File: src/rtl/piso_serializer_if.sv
// piso_serializer_if: word handshake plus framed serial output of the serializer
interface piso_serializer_if #(parameter int WIDTH = 6);
  logic [WIDTH-1:0] par_in;
  logic             load_valid;
  logic             load_ready;
  logic             so;
  logic             so_valid;
  logic             frame_start;
  logic             done;
  modport master (output par_in, load_valid, input load_ready, so, so_valid, frame_start, done);
  modport slave  (input par_in, load_valid, output load_ready, so, so_valid, frame_start, done);
endinterface

File: src/rtl/piso_serializer.sv
// piso_serializer: valid/ready word in, one bit per clock out with first/last strobes
module piso_serializer #(
  parameter int WIDTH     = 6,
  parameter bit MSB_FIRST = 1'b1
) (
  input logic                 clk,
  input logic                 reset,
  piso_serializer_if.slave    bus
);
  localparam int CW = $clog2(WIDTH);
  localparam logic [0:0] IDLE  = 1'b0;
  localparam logic [0:0] SHIFT = 1'b1;
  logic [0:0]       state_q, state_d;
  logic [WIDTH-1:0] sr_q, sr_d, sr_shifted;
  logic [CW-1:0]    cnt_q, cnt_d;
  logic             first_q, first_d;
  logic             shifting, last, accept;
  assign shifting   = state_q == SHIFT;
  assign last       = shifting && cnt_q == '0;
  assign accept     = bus.load_valid && bus.load_ready;
  assign sr_shifted = MSB_FIRST ? {sr_q[WIDTH-2:0], 1'b0} : {1'b0, sr_q[WIDTH-1:1]};
  always_comb begin
    state_d = accept ? SHIFT : last ? IDLE : state_q;
    sr_d    = accept ? bus.par_in : shifting ? sr_shifted : sr_q;
    cnt_d   = accept ? CW'(WIDTH - 1) : (shifting && !last) ? cnt_q - 1'b1 : cnt_q;
    first_d = accept;
  end
  always_ff @(posedge clk or negedge reset) begin
    if (!reset) begin
      state_q <= IDLE;
      sr_q    <= '0;
      cnt_q   <= '0;
      first_q <= 1'b0;
    end else begin
      state_q <= state_d;
      sr_q    <= sr_d;
      cnt_q   <= cnt_d;
      first_q <= first_d;
    end
  end
  // reset gates ready directly so it drops the moment reset asserts, not at the next edge
  assign bus.load_ready  = reset && (!shifting || last);
  assign bus.so_valid    = shifting;
  assign bus.so          = shifting && (MSB_FIRST ? sr_q[WIDTH-1] : sr_q[0]);
  assign bus.frame_start = shifting && first_q;
  assign bus.done        = last;
endmodule
File: src/flat_wrapper.sv
// flat-port wrapper written by rule: the top's interface ports become plain ports
module piso_serializer_flat 
#(
  parameter int WIDTH     = 6,
  parameter bit MSB_FIRST = 1'b1
)
  (clk, reset, bus_par_in, bus_load_valid, bus_load_ready, bus_so, bus_so_valid, bus_frame_start, bus_done);
  piso_serializer_if #(.WIDTH(WIDTH)) bus_i ();
  input logic clk;
  input logic reset;
  input wire logic [$bits(bus_i.par_in)-1:0] bus_par_in;
  input wire logic [$bits(bus_i.load_valid)-1:0] bus_load_valid;
  output wire logic [$bits(bus_i.load_ready)-1:0] bus_load_ready;
  output wire logic [$bits(bus_i.so)-1:0] bus_so;
  output wire logic [$bits(bus_i.so_valid)-1:0] bus_so_valid;
  output wire logic [$bits(bus_i.frame_start)-1:0] bus_frame_start;
  output wire logic [$bits(bus_i.done)-1:0] bus_done;
  assign bus_i.par_in = bus_par_in;
  assign bus_i.load_valid = bus_load_valid;
  assign bus_load_ready = bus_i.load_ready;
  assign bus_so = bus_i.so;
  assign bus_so_valid = bus_i.so_valid;
  assign bus_frame_start = bus_i.frame_start;
  assign bus_done = bus_i.done;
  piso_serializer #(.WIDTH(WIDTH), .MSB_FIRST(MSB_FIRST)) u_core (.clk(clk), .reset(reset), .bus(bus_i));
endmodule
File: config.mk
export PLATFORM = ihp-sg13g2
export DESIGN_NAME = piso_serializer_flat
export DESIGN_NICKNAME = d
export VERILOG_FILES = /design/src/rtl/piso_serializer_if.sv /design/src/rtl/piso_serializer.sv /design/src/flat_wrapper.sv
export SDC_FILE = /design/constraint.sdc
export NUM_CORES = 1
export LEC_CHECK = 0
export BUFFER_PORTS_ARGS = -buffer_cell sg13g2_buf_1
export CAP_MARGIN = 10
export CORE_AREA = 20 20 83 86
export DETAILED_ROUTE_END_ITERATION = 10
export DIE_AREA = 0 0 103 106
export GPL_TIMING_DRIVEN = 0
export PLACE_DENSITY = 0.49
export REMOVE_ABC_BUFFERS = 1
export SYNTH_ARGS = -nofsm -noshare
export SYNTH_HDL_FRONTEND = slang
export SYNTH_SLANG_ARGS = --single-unit
File: constraint.sdc
create_clock -name clk -period 1 [get_ports clk]
set_input_delay 0.05 -clock clk [delete_from_list [all_inputs] [get_ports clk]]
set_output_delay 0.05 -clock clk [all_outputs]
set_load 0.02 [all_outputs]
==> results.toml, run 1 <==
[outcome]
status = "complete, no violations"

[sta]
holdWs_ps = 45.12
fin_tns_setup_ps = 0
drv_fanout = 0
setup_viol_count_final = 0
hold_viol = 0
min_period_over_period_pct = 89.90
fin_skew_ps = 1.319
period_needed_ps = 899.0
maxSlewHeadroom_pct = 91.30
rsz0062_at_grt = "no"
fmax_mhz = 1112
tightest_slew_ps = 218.0
slew_viol_final = 0

[routing]
post_drt_wl_per_cell_um = 23.64
drt_iter0_drc = 27
vias_per_cell = 5.756
detail-route-antenna-nets = 0
drc = 0
wirelength_um = 2128
drt_first_pass_iters = 2
route.vias.total = 518

[clock_tree]
cts_tree = "built"
htreeDepth = 1
clk_latency_ps = 170
clockRootBuffer = "buf_2"
cts_sinks = 11
clk_pin_slew_worst_paths_ps = 70
cts_buffers = 3
clockBufferDepth = 2

[critical_path]
arrival_ps = 850
path_cells = "or3_2 -> nor2_1 -> buf_1"
end_kind = "primary output"
path_class = "register to primary output"
cp.required_ps = 950
startpoint_type = "register"
reg2reg_slack_ps = 140
rr_worst_depth = 3
crit_start = "u_core.cnt_q[1]$_DFFE_PN0P_"
path_max_fanout = 7
cpPeakStageDelay_ps = 250
timing.rr.start = "u_core.cnt_q[1]$_DFFE_PN0P_"
cp-endpoint = "bus_done"
r2r_end = "u_core.sr_q[2]$_DFFE_PN0P_"
cp_slowest_cell = "or3_2"

[global_route]
grt_remaining_overflow = 0
grt_max_degree = 9
track_usage_pct = 2.851
grt_pass1_wl_um = 3333
antenna_found_initial = 0
grt_pass1_vias = 544

[power_and_ir_drop]
vdd_drop_max_mv = 4.569
leakagePower_nw = 156.9
power.density_mw_per_mm2 = 1338
swShare_pct = 30.45
pwr-share-seq_pct = 56.8
power_frac_comb_pct = 33.5
p_clk_share_pct = 9.7
internal_power_mw = 1.175
finalPower_mw = 1.690
p_sw_mw = 0.5146

[logic_synthesis]
synthesis.yosys.warnings = 1
yosysSeqAreaShare_pct = 49.58
synth_commonest_cells = "dfrbpq_1, a21oi_1, inv_1"
synth_cell_types = 18
yosys_register_bits = 11
yosysTopAreaCellShare_pct = 49.58
ys.flop_type = "dfrbpq_1"
syn_area_mm2 = 0.001087
synth_area_leader_cell = "dfrbpq_1"
synth_most_common_cell = "dfrbpq_1"
syn_inst = 67
netlist_top_cells_area = "dfrbpq_1, a221oi_1, and3_1"
syn_area_per_cell_um2 = 16.22

[cells_and_area]
area.growth.synth_to_final_pct = 16.19
regArea_um2 = 542.5
nets = 100
antenna_cells = 0
drive_gt1_share_pct = 13.33
fillers = 270
fin_util_pct = 33.46
multiInputGateArea_um2 = 486.3

[die]
die-area_mm2 = 0.01092
start_util_pct = 28.80
ios = 14
core.rowCount = 16
core_area_mm2 = 0.003774
die_w_um = 103
tap_cells = 0
die_h_um = 106

[placement]
portBuffers = 13
globalplace.congestion = 0.4730
dp_hpwl_um = 1594

[worst_hold_path]
hp-class = "input port to register"

[job]
cap_violations = 0
## per-stage QoR
stage | instances | cell area (um2) | setup WS (ps)
after floorplan | 64 | 1060 | 203.0
after CTS | 88 | 1239 | 24.71
after detailed placement | 84 | 1205 | -119.3
final | 90 | 1263 | 101.0
after global routing | 90 | 1263 | 26.14
after global placement | 77 | 1154 | -180.0
## critical path, delay by kind of cell (launching register included)
| kind | cells | cell delay, ps |
|---|---|---|
| buf+inv | 1 | 130 |
| flops | 1 | 230 |
| simple gates | 2 | 320 |
## layer usage
metal | routed length (um) | GRT usage, % | part of all wire (%)
Metal2 | 1233 | 8.230 | 58
Metal4 | 2 | 0 | 0.094
Metal3 | 891 | 3.851 | 42
Metal5 | 0 | 0 | 0
## cell families after synthesis
group / count (synthesis) / share of synthesized area [%]
xor gates and xnor gates: 1 / 1.336
and+or+nand+nor: 26 / 24.04
DFF: 11 / 49.58
AOI/OAI and AO/OA: 19 / 19.03
buffers and inverters: 10 / 6.010
## cells in the final DEF (no fill, tap or decap)
master | Yosys | layout
xnor2_1 | 1 | 1
and3_1 | 5 | 5
and2_1 | 4 | 4
dfrbpq_1 | 11 | 9
buf_1 | 0 | 20
nor3_1 | 5 | 5
nor2_1 | 4 | 3
buf_2 | 3 | 5
nor2b_1 | 3 | 3
inv_1 | 7 | 8
nor2_2 | 0 | 1
nand2_2 | 1 | 1
a21oi_2 | 1 | 1
a21oi_1 | 7 | 7
dfrbpq_2 | 0 | 2
o21ai_1 | 5 | 5
nor3_2 | 1 | 1
or3_2 | 1 | 1
nand3_1 | 2 | 2
a221oi_1 | 5 | 5
a22oi_1 | 1 | 1
## registers in the layout, summed over array words and instances (netlist names)
name / cells
u_core.first_q: 1
u_core.sr_q: 6
u_core.bus.so_valid: 1
u_core.cnt_q: 3
## timing repair
| item | in CTS | in global routing |
|---|---|---|
| setup buffers | 0 | 2 |
| endpoints found under the setup margin | 1 | 5 |
| hold buffers | 0 | 0 |
| resized for setup | 1 | 4 |
| hold endpoints to repair | 0 | 0 |
| pin swaps | 0 | 1 |
## worst min path at each step
stage	slack [ps]	from	to	cells after the start
finish	50	bus_par_in[0]	u_core.sr_q[0]$_DFFE_PN0P_	3
CTS	40	bus_par_in[0]	u_core.sr_q[0]$_DFFE_PN0P_	3
global placement	230	bus_par_in[0]	u_core.sr_q[0]$_DFFE_PN0P_	3
global route	50	bus_par_in[0]	u_core.sr_q[0]$_DFFE_PN0P_	3
floorplan	150	reset	u_core.bus.so_valid$_DFFE_PN0P_	0
detailed placement	230	bus_par_in[0]	u_core.sr_q[0]$_DFFE_PN0P_	3
## area by class of cell
type                       count  area share (%)
clock inverter                 1          0.4310
clock buffer                   3           2.155
inverter                       7           3.017
multi-input combinational     46           38.51
timing repair buffer          22           12.93
sequential                    11           42.96
## power groups by stage
stage	logic, mW	clock network, mW	registers [mW]
5_1_grt	0.634	0.182	0.980
6_report	0.566	0.164	0.960
2_1_floorplan	0.377	0	0.952
3_3_place_gp	0.523	0	0.962
4_1_cts	0.549	0.167	0.959
3_5_place_dp	0.538	0	0.972
Power figures use the tool's default switching activity.
==> inputs of run 2 (changes only) <==
--- a/config.mk
+++ b/config.mk
@@ -8,6 +8,7 @@
 export BUFFER_PORTS_ARGS = -buffer_cell sg13g2_buf_1
 export CAP_MARGIN = 10
 export CORE_AREA = 20 20 83 86
+export CTS_BUF_LIST = sg13g2_buf_16
 export DETAILED_ROUTE_END_ITERATION = 10
 export DIE_AREA = 0 0 103 106
 export GPL_TIMING_DRIVEN = 0
==> results.toml, run 2 (same netlist as run 1, synthesis figures left out) <==
[sta]
hold_viol = 0
fmax_mhz = 1119
tightest_slew_ps = 230.4
period_needed_ps = 893.7
rsz0062_at_grt = "no"
fin_ws_ps = 106.3
min_period_over_period_pct = 89.37
maxSlewHeadroom_pct = 90.81
setup_viol_count_final = 0
slew_viol_final = 0
fin_tns_setup_ps = 0
fin_skew_ps = 0.9109
drv_fanout = 0

[die]
die_w_um = 103
start_util_pct = 28.80
core.rowCount = 16
core_area_mm2 = 0.003774
die_h_um = 106
ios = 14
die-area_mm2 = 0.01092
tap_cells = 0

[placement]
portBuffers = 13
globalplace.congestion = 0.4730
dp.cells = 84
dpl_cell_area_mm2 = 0.001205
dp_hpwl_um = 1594
place_ws_ps = -119.3

[job]
cap_violations = 0

[global_route]
grt_remaining_overflow = 0
antenna_found_initial = 0
track_usage_pct = 2.967
grt_max_degree = 9
grt_pass1_vias = 550
grt_pass1_wl_um = 3398

[routing]
post_drt_wl_per_cell_um = 24.11
detail-route-antenna-nets = 0
vias_per_cell = 5.773
drc = 0
drt_iter0_drc = 19
route.vias.total = 508
drt_first_pass_iters = 2
wirelength_um = 2122

[cells_and_area]
nets = 98
top_register = "u_core.sr_q"
area.growth.synth_to_final_pct = 24.54
antenna_cells = 0
top_regs = "u_core.sr_q (6), u_core.cnt_q (3)"
final_common_cell = "buf_1"
drive_gt1_share_pct = 11.36
layoutNonFillerInstCount = 88
largest_reg_flops = 6
fin_area_mm2 = 0.001354
layout_common_cells = "buf_1, dfrbpq_1, inv_1"

[clock_tree]
clk_latency_ps = 120
post-cts-setup-buffers = 0
htreeDepth = 1
cts.hold.buffers_added = 0
clk_pin_slew_worst_paths_ps = 20
cts_buffers = 3
cts_resized = 0
clockRootBuffer = "buf_16"
cts_tree = "built"
clockBufferDepth = 2
cts_sinks = 11

[critical_path]
path_max_fanout = 6
startpoint_type = "register"
timing.rr.start = "u_core.cnt_q[0]$_DFFE_PN0P_"
cp_top_family = "compound AO/OA/AOI/OAI gates"
crit_start = "u_core.cnt_q[0]$_DFFE_PN0P_"
rr_worst_depth = 3
path_cells = "nor3_2 -> a21oi_2 -> a221oi_1"
cpPeakStageDelay_ps = 210
reg2reg_slack_ps = 110
crit_buf_inv = 0
arrival_ps = 870
cp_slowest_cell = "dfrbpq_1"
cp.depth = 3
end_kind = "register"
path_class = "register to register"
cp.required_ps = 980

[worst_hold_path]
whs_path_depth = 3
hp-class = "input port to register"
hp-start = "bus_par_in[0]"

[power_and_ir_drop]
power.density_mw_per_mm2 = 1542
vdd_drop_max_mv = 3.991
leakagePower_nw = 155.8
finalPower_mw = 2.088

[outcome]
status = "complete, no violations"
run 2: stage by stage:
step | utilization [%] | hold slack, ps
2_1_floorplan | - | 147.0
4_1_cts | 35.67 | 98.07
3_3_place_gp | 30.58 | 227.5
3_5_place_dp | 31.92 | 229.2
6_report | 35.87 | 103.7
5_1_grt | 35.87 | 114.4
run 2: power by group:
part           total [mW]  switching [mW]  internal [mW]
clock               0.581           0.141          0.439
sequential          0.962          0.0981          0.864
combinational       0.545           0.313          0.232
run 2: worst paths after layout:
| kind | endpoint |
|---|---|
| min in group asynchronous | u_core.sr_q[1]$_DFFE_PN0P_ |
| worst min-delay path | u_core.sr_q[0]$_DFFE_PN0P_ |
| max in group asynchronous | u_core.sr_q[4]$_DFFE_PN0P_ |
| worst max-delay path | u_core.sr_q[2]$_DFFE_PN0P_ |
| worst min register to register | u_core.sr_q[0]$_DFFE_PN0P_ |
| worst max register to register | u_core.sr_q[2]$_DFFE_PN0P_ |
run 2: layer usage:
metal	share of wire (%)	wire, um	GRT usage (%)	vias up
Metal2	58	1223	8.046	220
Metal1	-	-	-	288
Metal5	0	0	0	-
Metal3	42	898	4.378	0
Metal4	0	0	0	0
run 2: tightest hold or removal path, cell delays in order:
cell	delay [ps]
buf_1	50
o21ai_1	40
o21ai_1	50
run 2: cell type report:
class                   instances  area [um2]
clock buffers                   3       136.1
flip-flops and latches         11       538.9
inverters                       7       38.10
clock inverters                 1       5.443
repair buffers                 20       148.8
fillers                       260        2420
multi-input cells              46       486.3
